--- src/rtl/program_sequencer_pkg.sv ---
// ISA types, opcodes and field decoders shared by the program sequencer and the cell array.
package program_sequencer_pkg;

  typedef logic [7:0]  pc_t;
  typedef logic [3:0]  sp_t;
  typedef logic [15:0] instruction_t;
  typedef logic [3:0]  opcode_t;

  typedef enum logic [1:0] {IDLE, FETCH, EXEC, COMMIT} seq_state_t;

  localparam opcode_t OP_NOP  = 4'h0;
  localparam opcode_t OP_HALT = 4'h1;
  localparam opcode_t OP_JMP  = 4'h2;
  localparam opcode_t OP_BR   = 4'h3;
  localparam opcode_t OP_JOIN = 4'h4;

  function automatic opcode_t get_opcode(input instruction_t ins);
    return ins[15:12];
  endfunction

  function automatic logic [11:0] get_immediate(input instruction_t ins);
    return ins[11:0];
  endfunction

endpackage

--- src/rtl/program_sequencer_if.sv ---
// Sequencer bus: host control, instruction memory port and cell broadcast signals.
interface program_sequencer_if
  import program_sequencer_pkg::*;
#(
  parameter int GEN_W = 16
) ();
  logic             start;
  logic             pause;
  pc_t              imem_addr;
  instruction_t     imem_rdata;
  instruction_t     instruction;
  pc_t              next_program_counter;
  sp_t              next_stack_pointer;
  logic             global_enable;
  logic             diverge_any;
  logic             commit;
  logic             done;
  logic             busy;
  logic             error;
  logic [GEN_W-1:0] gen_count;

  modport master (
    input  start, pause, imem_rdata, diverge_any,
    output imem_addr, instruction, next_program_counter, next_stack_pointer,
           global_enable, commit, done, busy, error, gen_count
  );

  modport slave (
    output start, pause, imem_rdata, diverge_any,
    input  imem_addr, instruction, next_program_counter, next_stack_pointer,
           global_enable, commit, done, busy, error, gen_count
  );
endinterface

--- src/rtl/program_sequencer_divergence_stack_ctrl.sv ---
// Divergence stack pointer: push on diverging branch, pop on join, flags illegal moves.
module divergence_stack_ctrl
  import program_sequencer_pkg::*;
#(
  parameter int STACK_DEPTH = 8
) (
  input  logic clk,
  input  logic rst,
  input  logic clear,
  input  logic push,
  input  logic pop,
  output sp_t  sp,
  output logic overflow,
  output logic underflow
);
  // An illegal move leaves sp untouched; the sequencer aborts the generation on the flag.
  assign overflow  = push && (sp == sp_t'(STACK_DEPTH - 1));
  assign underflow = pop && (sp == '0);

  always_ff @(posedge clk or negedge rst) begin
    if (!rst) begin
      sp <= '0;
    end else if (clear) begin
      sp <= '0;
    end else if (push && !overflow) begin
      sp <= sp + sp_t'(1);
    end else if (pop && !underflow) begin
      sp <= sp - sp_t'(1);
    end
  end
endmodule

--- src/rtl/program_sequencer.sv ---
// Global fetch/broadcast controller for the cell array; one generation per start.
// Optional SEQ_WATCHDOG_EN aborts a generation that runs MAX_STEPS instructions without HALT.
module program_sequencer
  import program_sequencer_pkg::*;
#(
  parameter int PROG_BASE   = 0,
  parameter int STACK_DEPTH = 8,
  parameter int GEN_W       = 16,
  parameter int MAX_STEPS   = 1024
) (
  input logic                 clk,
  input logic                 rst,
  program_sequencer_if.master bus
);
  seq_state_t       state;
  pc_t              pc;
  pc_t              next_pc;
  opcode_t          opcode;
  sp_t              sp;
  logic             in_exec;
  logic             start_gen;
  logic             push;
  logic             pop;
  logic             overflow;
  logic             underflow;
  logic             wd_err;
  logic             abort;
  logic             commit_r;
  logic             done_r;
  logic             error_r;
  logic [GEN_W-1:0] gen_cnt;

  if (MAX_STEPS < 1 || STACK_DEPTH < 2 || STACK_DEPTH > 16) begin : g_bad_cfg
    $error("program_sequencer: unsupported MAX_STEPS/STACK_DEPTH");
  end

  assign in_exec   = (state == EXEC);
  assign start_gen = (state == IDLE) && bus.start;
  assign opcode    = get_opcode(bus.imem_rdata);
  assign next_pc   = (opcode == OP_JMP) ? pc_t'(get_immediate(bus.imem_rdata)) : pc + pc_t'(1);
  assign push      = in_exec && (opcode == OP_BR) && bus.diverge_any;
  assign pop       = in_exec && (opcode == OP_JOIN);

  divergence_stack_ctrl #(.STACK_DEPTH(STACK_DEPTH)) u_stack (
    .clk       (clk),
    .rst       (rst),
    .clear     (start_gen),
    .push      (push),
    .pop       (pop),
    .sp        (sp),
    .overflow  (overflow),
    .underflow (underflow)
  );

`ifdef SEQ_WATCHDOG_EN
  localparam int STEP_W = $clog2(MAX_STEPS + 1);
  logic [STEP_W-1:0] steps;

  always_ff @(posedge clk or negedge rst) begin
    if (!rst) begin
      steps <= '0;
    end else if (start_gen) begin
      steps <= '0;
    end else if (in_exec) begin
      steps <= steps + STEP_W'(1);
    end
  end

  // A HALT landing exactly on the last budgeted step still commits.
  assign wd_err = in_exec && (opcode != OP_HALT) && (steps == STEP_W'(MAX_STEPS - 1));
`else
  assign wd_err = 1'b0;
`endif

  assign abort = overflow || underflow || wd_err;

  assign bus.imem_addr            = pc;
  assign bus.instruction          = in_exec ? bus.imem_rdata : '0;
  assign bus.next_program_counter = in_exec ? next_pc : pc;
  assign bus.next_stack_pointer   = sp;
  assign bus.global_enable        = in_exec && (opcode != OP_HALT);
  assign bus.busy                 = (state != IDLE);
  assign bus.commit               = commit_r;
  assign bus.done                 = done_r;
  assign bus.error                = error_r;
  assign bus.gen_count            = gen_cnt;

  always_ff @(posedge clk or negedge rst) begin
    if (!rst) begin
      state    <= IDLE;
      pc       <= pc_t'(PROG_BASE);
      commit_r <= 1'b0;
      done_r   <= 1'b0;
      error_r  <= 1'b0;
      gen_cnt  <= '0;
    end else begin
      commit_r <= 1'b0;
      done_r   <= 1'b0;
      case (state)
        IDLE: begin
          if (bus.start) begin
            pc      <= pc_t'(PROG_BASE);
            error_r <= 1'b0;
            state   <= FETCH;
          end
        end
        FETCH: begin
          if (!bus.pause) state <= EXEC;
        end
        EXEC: begin
          pc <= next_pc;
          if (abort) begin
            error_r <= 1'b1;
            done_r  <= 1'b1;
            state   <= IDLE;
          end else if (opcode == OP_HALT) begin
            commit_r <= 1'b1;
            done_r   <= 1'b1;
            state    <= COMMIT;
          end else begin
            state <= FETCH;
          end
        end
        COMMIT: begin
          gen_cnt <= gen_cnt + GEN_W'(1);
          state   <= IDLE;
        end
        default: state <= IDLE;
      endcase
    end
  end
endmodule

--- src/flat_wrapper.sv ---
// flat-port wrapper written by rule: the top's interface ports become plain ports
module program_sequencer_flat import program_sequencer_pkg::*;
#(
  parameter int PROG_BASE   = 0,
  parameter int STACK_DEPTH = 8,
  parameter int GEN_W       = 16,
  parameter int MAX_STEPS   = 1024
)
  (clk, rst, bus_start, bus_pause, bus_imem_rdata, bus_diverge_any, bus_imem_addr, bus_instruction, bus_next_program_counter, bus_next_stack_pointer, bus_global_enable, bus_commit, bus_done, bus_busy, bus_error, bus_gen_count);
  program_sequencer_if #(.GEN_W(GEN_W)) bus_i ();
  input logic clk;
  input logic rst;
  input wire logic [$bits(bus_i.start)-1:0] bus_start;
  input wire logic [$bits(bus_i.pause)-1:0] bus_pause;
  input wire logic [$bits(bus_i.imem_rdata)-1:0] bus_imem_rdata;
  input wire logic [$bits(bus_i.diverge_any)-1:0] bus_diverge_any;
  output wire logic [$bits(bus_i.imem_addr)-1:0] bus_imem_addr;
  output wire logic [$bits(bus_i.instruction)-1:0] bus_instruction;
  output wire logic [$bits(bus_i.next_program_counter)-1:0] bus_next_program_counter;
  output wire logic [$bits(bus_i.next_stack_pointer)-1:0] bus_next_stack_pointer;
  output wire logic [$bits(bus_i.global_enable)-1:0] bus_global_enable;
  output wire logic [$bits(bus_i.commit)-1:0] bus_commit;
  output wire logic [$bits(bus_i.done)-1:0] bus_done;
  output wire logic [$bits(bus_i.busy)-1:0] bus_busy;
  output wire logic [$bits(bus_i.error)-1:0] bus_error;
  output wire logic [$bits(bus_i.gen_count)-1:0] bus_gen_count;
  assign bus_i.start = bus_start;
  assign bus_i.pause = bus_pause;
  assign bus_i.imem_rdata = bus_imem_rdata;
  assign bus_i.diverge_any = bus_diverge_any;
  assign bus_imem_addr = bus_i.imem_addr;
  assign bus_instruction = bus_i.instruction;
  assign bus_next_program_counter = bus_i.next_program_counter;
  assign bus_next_stack_pointer = bus_i.next_stack_pointer;
  assign bus_global_enable = bus_i.global_enable;
  assign bus_commit = bus_i.commit;
  assign bus_done = bus_i.done;
  assign bus_busy = bus_i.busy;
  assign bus_error = bus_i.error;
  assign bus_gen_count = bus_i.gen_count;
  program_sequencer #(.PROG_BASE(PROG_BASE), .STACK_DEPTH(STACK_DEPTH), .GEN_W(GEN_W), .MAX_STEPS(MAX_STEPS)) u_core (.clk(clk), .rst(rst), .bus(bus_i));
endmodule
--- config.mk ---
export PLATFORM = asap7
export DESIGN_NAME = program_sequencer_flat
export DESIGN_NICKNAME = d
export VERILOG_FILES = /design/src/rtl/program_sequencer_pkg.sv /design/src/rtl/program_sequencer_if.sv /design/src/rtl/program_sequencer_divergence_stack_ctrl.sv /design/src/rtl/program_sequencer.sv /design/src/flat_wrapper.sv
export SDC_FILE = /design/constraint.sdc
export NUM_CORES = 1
export LEC_CHECK = 0
export BUFFER_PORTS_ARGS = -buffer_cell BUFx3_ASAP7_75t_R
export CORE_AREA = 1 1 10.1 13.9
export CORNER = BC
export CTS_CLUSTER_DIAMETER = 40
export DETAILED_ROUTE_END_ITERATION = 10
export DIE_AREA = 0 0 11.1 14.9
export GPL_TIMING_DRIVEN = 0
export HOLD_SLACK_MARGIN = 3.0
export PLACE_DENSITY = 0.54
export RECOVER_POWER = 50
export SYNTH_ARGS = -nofsm -noshare
export SYNTH_HDL_FRONTEND = slang
export SYNTH_SLANG_ARGS = --single-unit
--- constraint.sdc ---
# times in ps, capacitances in fF
create_clock -name clk -period 570 [get_ports clk]
set_input_delay 57 -clock clk [delete_from_list [all_inputs] [get_ports clk]]
set_output_delay 57 -clock clk [all_outputs]
set_load 5 [all_outputs]
Yosys cells after proc, flatten, opt, wreduce, memory -nomap -nowiden. Index checks and enable logic that the tools add are counted. Widths: inputs -> output; s select.

Shift operators: 0. Equal/unequal tests: 12. Multiply operators: 0. Divide/modulo/power cells: 0. $lt $le $gt $ge: 0. Bitwise logic cells: 0. Reductions and logical operators: 20. Add/sub/neg operators: 4. Mux-type cells: 21.

Operator list (count): $mux 8 (3); $add 16x1->16 const B (1); $mux 16 (1); $pmux 8 s2 (1); $mux 4 (3); $logic_and 1x1->1 (9); $add 8x1->8 const B (1); $eq 4x2->1 const B (2); $eq 4x3->1 const B (2); $mux 2 (4); $pmux 2 s4 (1); $mux 1 (7); $ne 2x2->1 const B (3); $add 4x1->4 const B (1); $eq 2x2->1 const B (2); $eq 4x1->1 const B (1); $logic_not 4->1 (1); $ne 4x1->1 const B (1); $reduce_and 2->1 (2); $reduce_bool 2->1 (2); $sub 4x1->4 const B (1); $reduce_and 3->1 (1); $reduce_bool 3->1 (1); $eq 2x1->1 const B (1); 4 further kinds (5).

Word-level logic and storage cells: 64. ROM bits: 0. RAM bits: 0. Latch bits: 0. Bits of input ports: 21. Memories: 0. Register bits after elaboration: 33.

Logic depth before layout (Yosys ltp). Gate-level depths: netlist of run 1.

Depth after elaboration: 8. Mapped depth: 7. Mapped depth without buffers: 5.

By module. Synthesis of run 1 repeated with hierarchy kept, for this count alone.

Cells, all modules: 261. Area, all modules: 33.709 um^2.

By module, submodules not included: program_sequencer (cells each 213, area an instance 27.833 um^2, seq. area each 10.993 um^2, instances 1); divergence_stack_ctrl (cells each 48, area an instance 5.876 um^2, seq. area each 1.516 um^2, instances 1).

Least setup slack after synthesis of run 1. Ideal clock, no wire load.

Kind: reg2out. From: register u_core.state[1]. To: output bus_next_program_counter[4]. Arrival time: 177.3 ps. Cell stages (with the launch flop): 6. Setup slack: 335.7 ps. Data required time: 513.0 ps. Path buffers: 1. Cells stage by stage: DFFASRHQNx1 INVx1 BUFx2 AND3x1 AO21x1 AO21x1.

Word-level cells in the longest chain between the ends: 2.

Ends and longest elaborated chain: start: declaration (RTL line program_sequencer.sv:15) `seq_state_t state;`; start signal: assignment (RTL line program_sequencer.sv:90) `state <= IDLE;`; start signal: assignment (RTL line program_sequencer.sv:104) `state <= FETCH;`; start signal: assignment (RTL line program_sequencer.sv:108) `if (!bus.pause) state <= EXEC;`; $eq 2x2->1 (RTL line program_sequencer.sv:37) `assign in_exec = (state == EXEC);`; $mux 8 (RTL line program_sequencer.sv:79) `assign bus.next_program_counter = in_exec ? next_pc : pc;`; end: declaration (RTL line flat_wrapper.sv:19) `output wire logic [$bits(bus_i.next_program_counter)-1:0] bus_next_program_counter;`.

No other way between the ends.

Final worst setup path of run 1.
From: register u_core.pc[0], in the netlist u_core.bus.imem_addr[0]. To: output bus_next_program_counter[7].

Word-level cells in the longest chain between the ends: 3.

Ends and longest elaborated chain: start: declaration (RTL line program_sequencer.sv:16) `pc_t pc;`; start signal: assignment (RTL line program_sequencer.sv:91) `pc <= pc_t'(PROG_BASE);`; start signal: assignment (RTL line program_sequencer.sv:102) `pc <= pc_t'(PROG_BASE);`; start signal: assignment (RTL line program_sequencer.sv:111) `pc <= next_pc;`; $add 8x1->8 (RTL line program_sequencer.sv:40) `assign next_pc = (opcode == OP_JMP) ? pc_t'(get_immediate(bus.imem_rdata)) : pc + pc_t'(1);`; $mux 8 (RTL line program_sequencer.sv:40); $mux 8 (RTL line program_sequencer.sv:79).

No other way between the ends.

==> run summary, run 1 <==
Critical path data arrival time = 239 ps
Row Count = 47
Grt ovf = 0
Max_slew headroom = 0.640
Crit-path cells = BUFx2, OR5x1, BUFx2, OR5x1, AO21x1, OAI21x1, BUFx3
Clock Path Buffers = 2
Setup Fix Bufs, Post-CTS = 0
Max FO, Critical Path = 9
Commonest non-fill, non-tap cell in the layout = BUFx3
Share of cells above drive strength 1 = 0.374
Clk Tree Root Cell = BUFx4
# diodes = 0
CTS sink count = 33
H-tree depth = 2
Fin crit share = 0.520
Cell variety after synth = 27
Largest net degree at the start of global routing = 34
Final hold violation count = 0
Synth warn = 1
Cell area power density = 8060 nW/um^2
DIE WIDTH = 11.1 um
DR iter-0 viols = 26
Reg clk slew, reported paths = 17 ps
Resize count post-CTS = 0
All-Layer GR Usage = 0.0590
P_leak = 24.2 nW
Post-Route WL = 792 um
CTS tree = done
Post-Syn Area = 31.5 um^2
Vias in the first global route = 2569
Vias = 2687
Slew of the pin with the lowest slew margin = 115 ps
First-pass GRT wire length = 1250 um
DP Area = 42.4 um^2
Sum Neg Setup Slack = 0 ps
Setup violators final = 0
Post-DP HPWL = 612 um
Final min period = 296 ps
Num CTS Buffers = 5
Most frequent cells in the layout = 61 x BUFx3, 39 x INVx1, 33 x DFFASRHQNx1, 33 x TIEHIx1, 30 x BUFx2
Worst hold path type = in -> async
Area growth syn-to-layout = 36.9%
DRC Markers = 0
Antenna Nets Post-Route = 0
# Max-Cap Violations = 0
Worst Setup End Kind = output pin
Fmax = 3380 MHz
PortBufs = 77
Design Area, Final = 43.1 um^2
WS Path Type = reg -> out
Gp weighted congestion = 0.517
Peak VDD IR = 1.88 mV
Layout Nets = 381
Clock skew = 2.45 ps
Pre-antenna DRT Iters = 3
Post-Synthesis Cells = 244
Hold buffers post-CTS = 0
Register area share after synthesis = 0.397
CORE AREA = 115 um^2
Slowest stage cell on the critical path = DFFASRHQNx1
Syn Area/Cell = 0.129 um^2
Worst skew pair latency = 41 ps
Critical Path Source Type = flop
Die Area = 165 um^2
# IOs = 78
WP data required = 513 ps
Status = completed
Drt wl/cell = 1.74 um
Number of synthesized register bits = 33
Fin. max-slew vios = 0
Chip height = 14.9 um
Vias per cell = 5.91
Starting Density = 0.273
CP max stage delay = 40 ps
RSZ-0062 raised after global routing = false
-- layer usage --
metal	routed length [um]	global-route usage
M7	0	0
M6	0	0
M5	30	0.0236
M4	71	0.0255
M3	396	0.122
M2	292	0.116
-- final timing paths --
kind,from,end,slack [ps],cells after the start
setup / recovery,u_core.bus.imem_addr[0],bus_next_program_counter[7],274,7
min in group clk,bus_pause,u_core.state[0],32,2
setup reg to reg,u_core.state[1],u_core.bus.gen_count[15],323,5
hold reg to reg,u_core.bus.error,u_core.bus.error,41,1
max in group asynchronous,rst,u_core.bus.gen_count[6],513,1
hold / removal,rst,u_core.u_stack.sp[3],31,1
-- worst max-delay path, delay by kind of cell, from the launching register on --
family	cells	cell delay [ps]
AO/OA/AOI/OAI	2	30
buffers and inverters	3	63
flip-flops	1	40
AND/OR/NAND/NOR	2	63
-- layout make-up --
type | count | area (um^2)
timing repair buffer | 77 | 6.50
fill | 618 | 72.0
inverter | 39 | 1.71
tap | 94 | 2.74
sequential | 33 | 12.5
tie | 33 | 1.44
buffer | 13 | 0.948
multi-input combinational | 158 | 16.2
clock buffer | 8 | 1.05
-- flip-flops by register name, summed over array words and instances (netlist names) --
name and cells:
u_core.bus.error 1, u_core.bus.imem_addr 8, u_core.bus.commit 1, u_core.u_stack.sp 4, u_core.bus.done 1, u_core.bus.gen_count 16
u_core.state 2
-- synthesized netlist by cell type --
| library cell | instances | area share |
|---|---|---|
| AND3x1 | 24 | 0.067 |
| OR3x1 | 8 | 0.022 |
| NOR3x1 | 1 | 0.0051 |
| AO222x2 | 1 | 0.0056 |
| AO21x1 | 23 | 0.064 |
| AO221x1 | 2 | 0.0093 |
| INVx1 | 39 | 0.054 |
| XNOR2x2 | 9 | 0.046 |
| NAND2x1 | 13 | 0.036 |
| OA21x2 | 11 | 0.036 |
| AOI22x1 | 1 | 0.0046 |
| OA211x2 | 1 | 0.0037 |
| AOI21x1 | 5 | 0.019 |
| TIEHIx1 | 1 | 0.0014 |
| OR5x1 | 5 | 0.019 |
| DFFASRHQNx1 | 33 | 0.40 |
| OR2x2 | 1 | 0.0028 |
| AO32x1 | 5 | 0.019 |
| NOR2x1 | 7 | 0.019 |
| BUFx2 | 12 | 0.028 |
| XNOR2x1 | 2 | 0.011 |
| OAI21x1 | 13 | 0.048 |
| OR4x1 | 7 | 0.023 |
| AND4x1 | 3 | 0.0097 |
| AND2x2 | 14 | 0.039 |
| AND5x1 | 2 | 0.0074 |
| BUFx6f | 1 | 0.0046 |
-- logic make-up after synthesis --
logic type      count (synthesis)  share of synthesized area
compound gates                 62                      0.208
xor+xnor                       11                     0.0570
buf+inv                        52                     0.0866
flops                          33                      0.397
other cells                     1                    0.00139
simple gates                   85                      0.250
-- where the power goes --
group / switching [W] / internal [W] / leakage [nW]
Clock: 0.0000315 / 0.0000467 / 0.881
Combinational: 0.000109 / 0.0000744 / 19.9
Sequential: 0.0000120 / 0.0000737 / 3.38
-- stage by stage --
step,setup slack [ps],hold slack [ps],util,std cells,power [W]
final,274,31.2,0.374,455,0.000347
after global routing,265,29.2,0.374,455,0.000362
after CTS,273,22.9,0.377,455,0.000355
after detailed placement,307,40.5,0.368,447,0.000276
after global placement,307,39.8,0.368,447,0.000275
after floorplan,336,38.4,-,276,0.000220
Power figures use the tool's default switching activity.
==> run 2, diff against run 1 <==
--- a/config.mk
+++ b/config.mk
@@ -13,7 +13,7 @@
 export DIE_AREA = 0 0 11.1 14.9
 export GPL_TIMING_DRIVEN = 0
 export HOLD_SLACK_MARGIN = 3.0
-export PLACE_DENSITY = 0.54
+export PLACE_DENSITY = 0.55
 export RECOVER_POWER = 50
 export SYNTH_ARGS = -nofsm -noshare
 export SYNTH_HDL_FRONTEND = slang
==> constraint.sdc (replaced) <==
# times in ps, capacitances in fF
create_clock -name clk -period 270 [get_ports clk]
set_input_delay 27 -clock clk [delete_from_list [all_inputs] [get_ports clk]]
set_output_delay 27 -clock clk [all_outputs]
set_load 5 [all_outputs]
==> run 2 against run 1 <==
Total power rose by 110%. Cell area rose by 0.85%. Non-clock buffer count increased by 5. Clock skew is 0.42 ps lower. Critical path depth fell by 1. Register-to-register slack got worse by 300 ps. Hold slack lost 20 ps. Die area stayed put. Largest power group unchanged.
==> run summary, run 2 (synthesis results as in run 1) <==
Die Area = 165 um^2 (unchanged)
Pre-antenna DRT Iters = 3 (unchanged)
Vias = 2701 (was 2687)
Fin crit share = 0.973
Clock Path Buffers = 2 (unchanged)
Layout Nets = 386 (was 381)
Area growth syn-to-layout = 38.1% (was 36.9%)
Core Util, Final = 0.378 (was 0.374)
Num CTS Buffers = 5 (unchanged)
Most common cell on crit path = AND2x2
CORE AREA = 115 um^2 (unchanged)
Clk Tree Root Cell = BUFx4 (unchanged)
Starting Density = 0.273 (unchanged)
DRC Markers = 0 (unchanged)
Largest net degree at the start of global routing = 34 (unchanged)
Worst skew pair latency = 41 ps (about the same)
# Max-Cap Violations = 0 (unchanged)
Final hold violation count = 0 (unchanged)
Setup violators final = 0 (unchanged)
Flip-flop count of the largest register after layout = 16 (unchanged)
Slowest stage cell on the critical path = DFFASRHQNx1 (unchanged)
First-pass GRT wire length = 1230 um (was 1250 um)
Top Family by Delay on Critical Path = simple AND/OR/NAND/NOR gates (unchanged)
WP data required = 243 ps (was 513 ps)
Worst Setup End Kind = output pin (unchanged)
Fill count = 633 (was 618)
Drt wl/cell = 1.70 um (was 1.74 um)
Reg clk slew, reported paths = 16 ps (was 17 ps)
Share of cells above drive strength 1 = 0.383 (was 0.374)
Cells after DPL = 447 (unchanged)
Cell area power density = 17000 nW/um^2 (was 8060 nW/um^2)
Multi-input logic area = 16.2 um^2 (unchanged)
WL M4 = 59 um (was 71 um)
All-Layer GR Usage = 0.0584 (was 0.0590)
Commonest non-fill, non-tap cell in the layout = BUFx3 (unchanged)
Critical path data arrival time = 236 ps (was 239 ps)
RSZ-0062 raised after global routing = false (unchanged)
M3 wire len = 399 um (was 396 um)
Grt ovf = 0 (unchanged)
WS Path Type = reg -> out (unchanged)
Status = completed (unchanged)
PortBufs = 77 (unchanged)
DRT M2 WL = 286 um (was 292 um)
Max_slew headroom = 0.622 (was 0.640)
CP bufs+invs = 2 (was 3)
# diodes = 0 (unchanged)
Final min period = 263 ps
P_leak = 24.6 nW (was 24.2 nW)
Clock skew = 2.03 ps (was 2.45 ps)
DIE WIDTH = 11.1 um (unchanged)
Row Count = 47 (unchanged)
Fin. max-slew vios = 0 (unchanged)
Post-Route WL = 781 um (was 792 um)
Post-Layout Cell Count = 460 (was 455)
Gp weighted congestion = 0.515 (was 0.517)
Fmax = 3810 MHz
CTS tree = done (unchanged)
Slew of the pin with the lowest slew margin = 121 ps (was 115 ps)
Crit-path cells = INVx1, AND2x2, AND2x2, AND3x1, AO221x1, BUFx3 (was BUFx2, OR5x1, BUFx2, OR5x1, AO21x1, OAI21x1, BUFx3)
# IOs = 78 (unchanged)
Sum Neg Setup Slack = 0 ps (unchanged)
Top sig layer = M5 (unchanged)
DR iter-0 viols = 41 (was 26)
Design Area, Final = 43.5 um^2 (was 43.1 um^2)
Chip height = 14.9 um (unchanged)
Critical Path Source Type = flop (unchanged)
Vias per cell = 5.87 (was 5.91)
Most frequent cells in the layout = 61 x BUFx3, 39 x INVx1, 35 x BUFx2 (was 61 x BUFx3, 39 x INVx1, 33 x DFFASRHQNx1, 33 x TIEHIx1, 30 x BUFx2)
Worst hold path type = in -> async (unchanged)
Reg area = 12.5 um^2 (unchanged)
Peak VDD IR = 3.76 mV (was 1.88 mV)
Vias in the first global route = 2513 (was 2569)
Antenna Nets Post-Route = 0 (unchanged)
Post-DP HPWL = 616 um (was 612 um)
DP Area = 42.4 um^2 (unchanged)
H-tree depth = 2 (unchanged)
CTS sink count = 33 (unchanged)
Max FO, Critical Path = 9 (unchanged)
CP max stage delay = 60 ps (was 40 ps)
## run 2: cell types whose count changed in the layout (fill, tap and decap cells not counted), sizes merged
cell | before | now
BUF | 98 | 103
## run 2: per-layer routing
metal  up-vias  GRT usage
M7           -          0
M3         138      0.121
M2        1485      0.115
M4          39     0.0242
M1        1039          -
M5           0     0.0246
M6           0          0
## run 2: what timing repair did
action | 4_1_cts | 5_1_grt
gates resized for setup | 0 | 1
hold buffers | 2 | 0
endpoints found under the hold margin | 34 | 0
setup buffers | 0 | 3
endpoints found under the setup margin | 0 | 2
## run 2: final cells by class
cell class / instances / share of cell area
tap: 94 / 0.0631
clock buffer: 8 / 0.0242
tie: 33 / 0.0332
timing repair buffer: 82 / 0.158
buffer: 13 / 0.0221
multi-input combinational: 158 / 0.373
sequential: 33 / 0.288
inverter: 39 / 0.0392
## run 2: report_power, final
part | internal [W] | switching [W]
combinational | 0.000162 | 0.000232
sequential | 0.000156 | 0.0000249
clock | 0.0000986 | 0.0000640
total | 0.000416 | 0.000321
## run 2: worst paths after layout
kind / startpoint / slack [ps] / to / cells after the start
setup / recovery: u_core.state[1] / 7 / bus_next_program_counter[6] / 6
hold / removal: rst / 11 / u_core.bus.gen_count[7] / 2
setup reg to reg: u_core.state[1] / 23 / u_core.bus.gen_count[15] / 5
hold reg to reg: u_core.bus.error / 40 / u_core.bus.error / 1
max in group asynchronous: rst / 229 / u_core.bus.imem_addr[3] / 2
min in group clk: bus_pause / 14 / u_core.state[0] / 3
## run 2: through the flow
stage                     worst slack [ps]  hold slack, ps  power (W)
final                                 7.25            11.4   0.000737
after global routing                 0.188            12.5   0.000764
after CTS                             3.57            4.72   0.000748
after detailed placement              27.4            39.0   0.000582
after global placement                28.2            39.0   0.000581
after floorplan                       40.3            10.1   0.000464
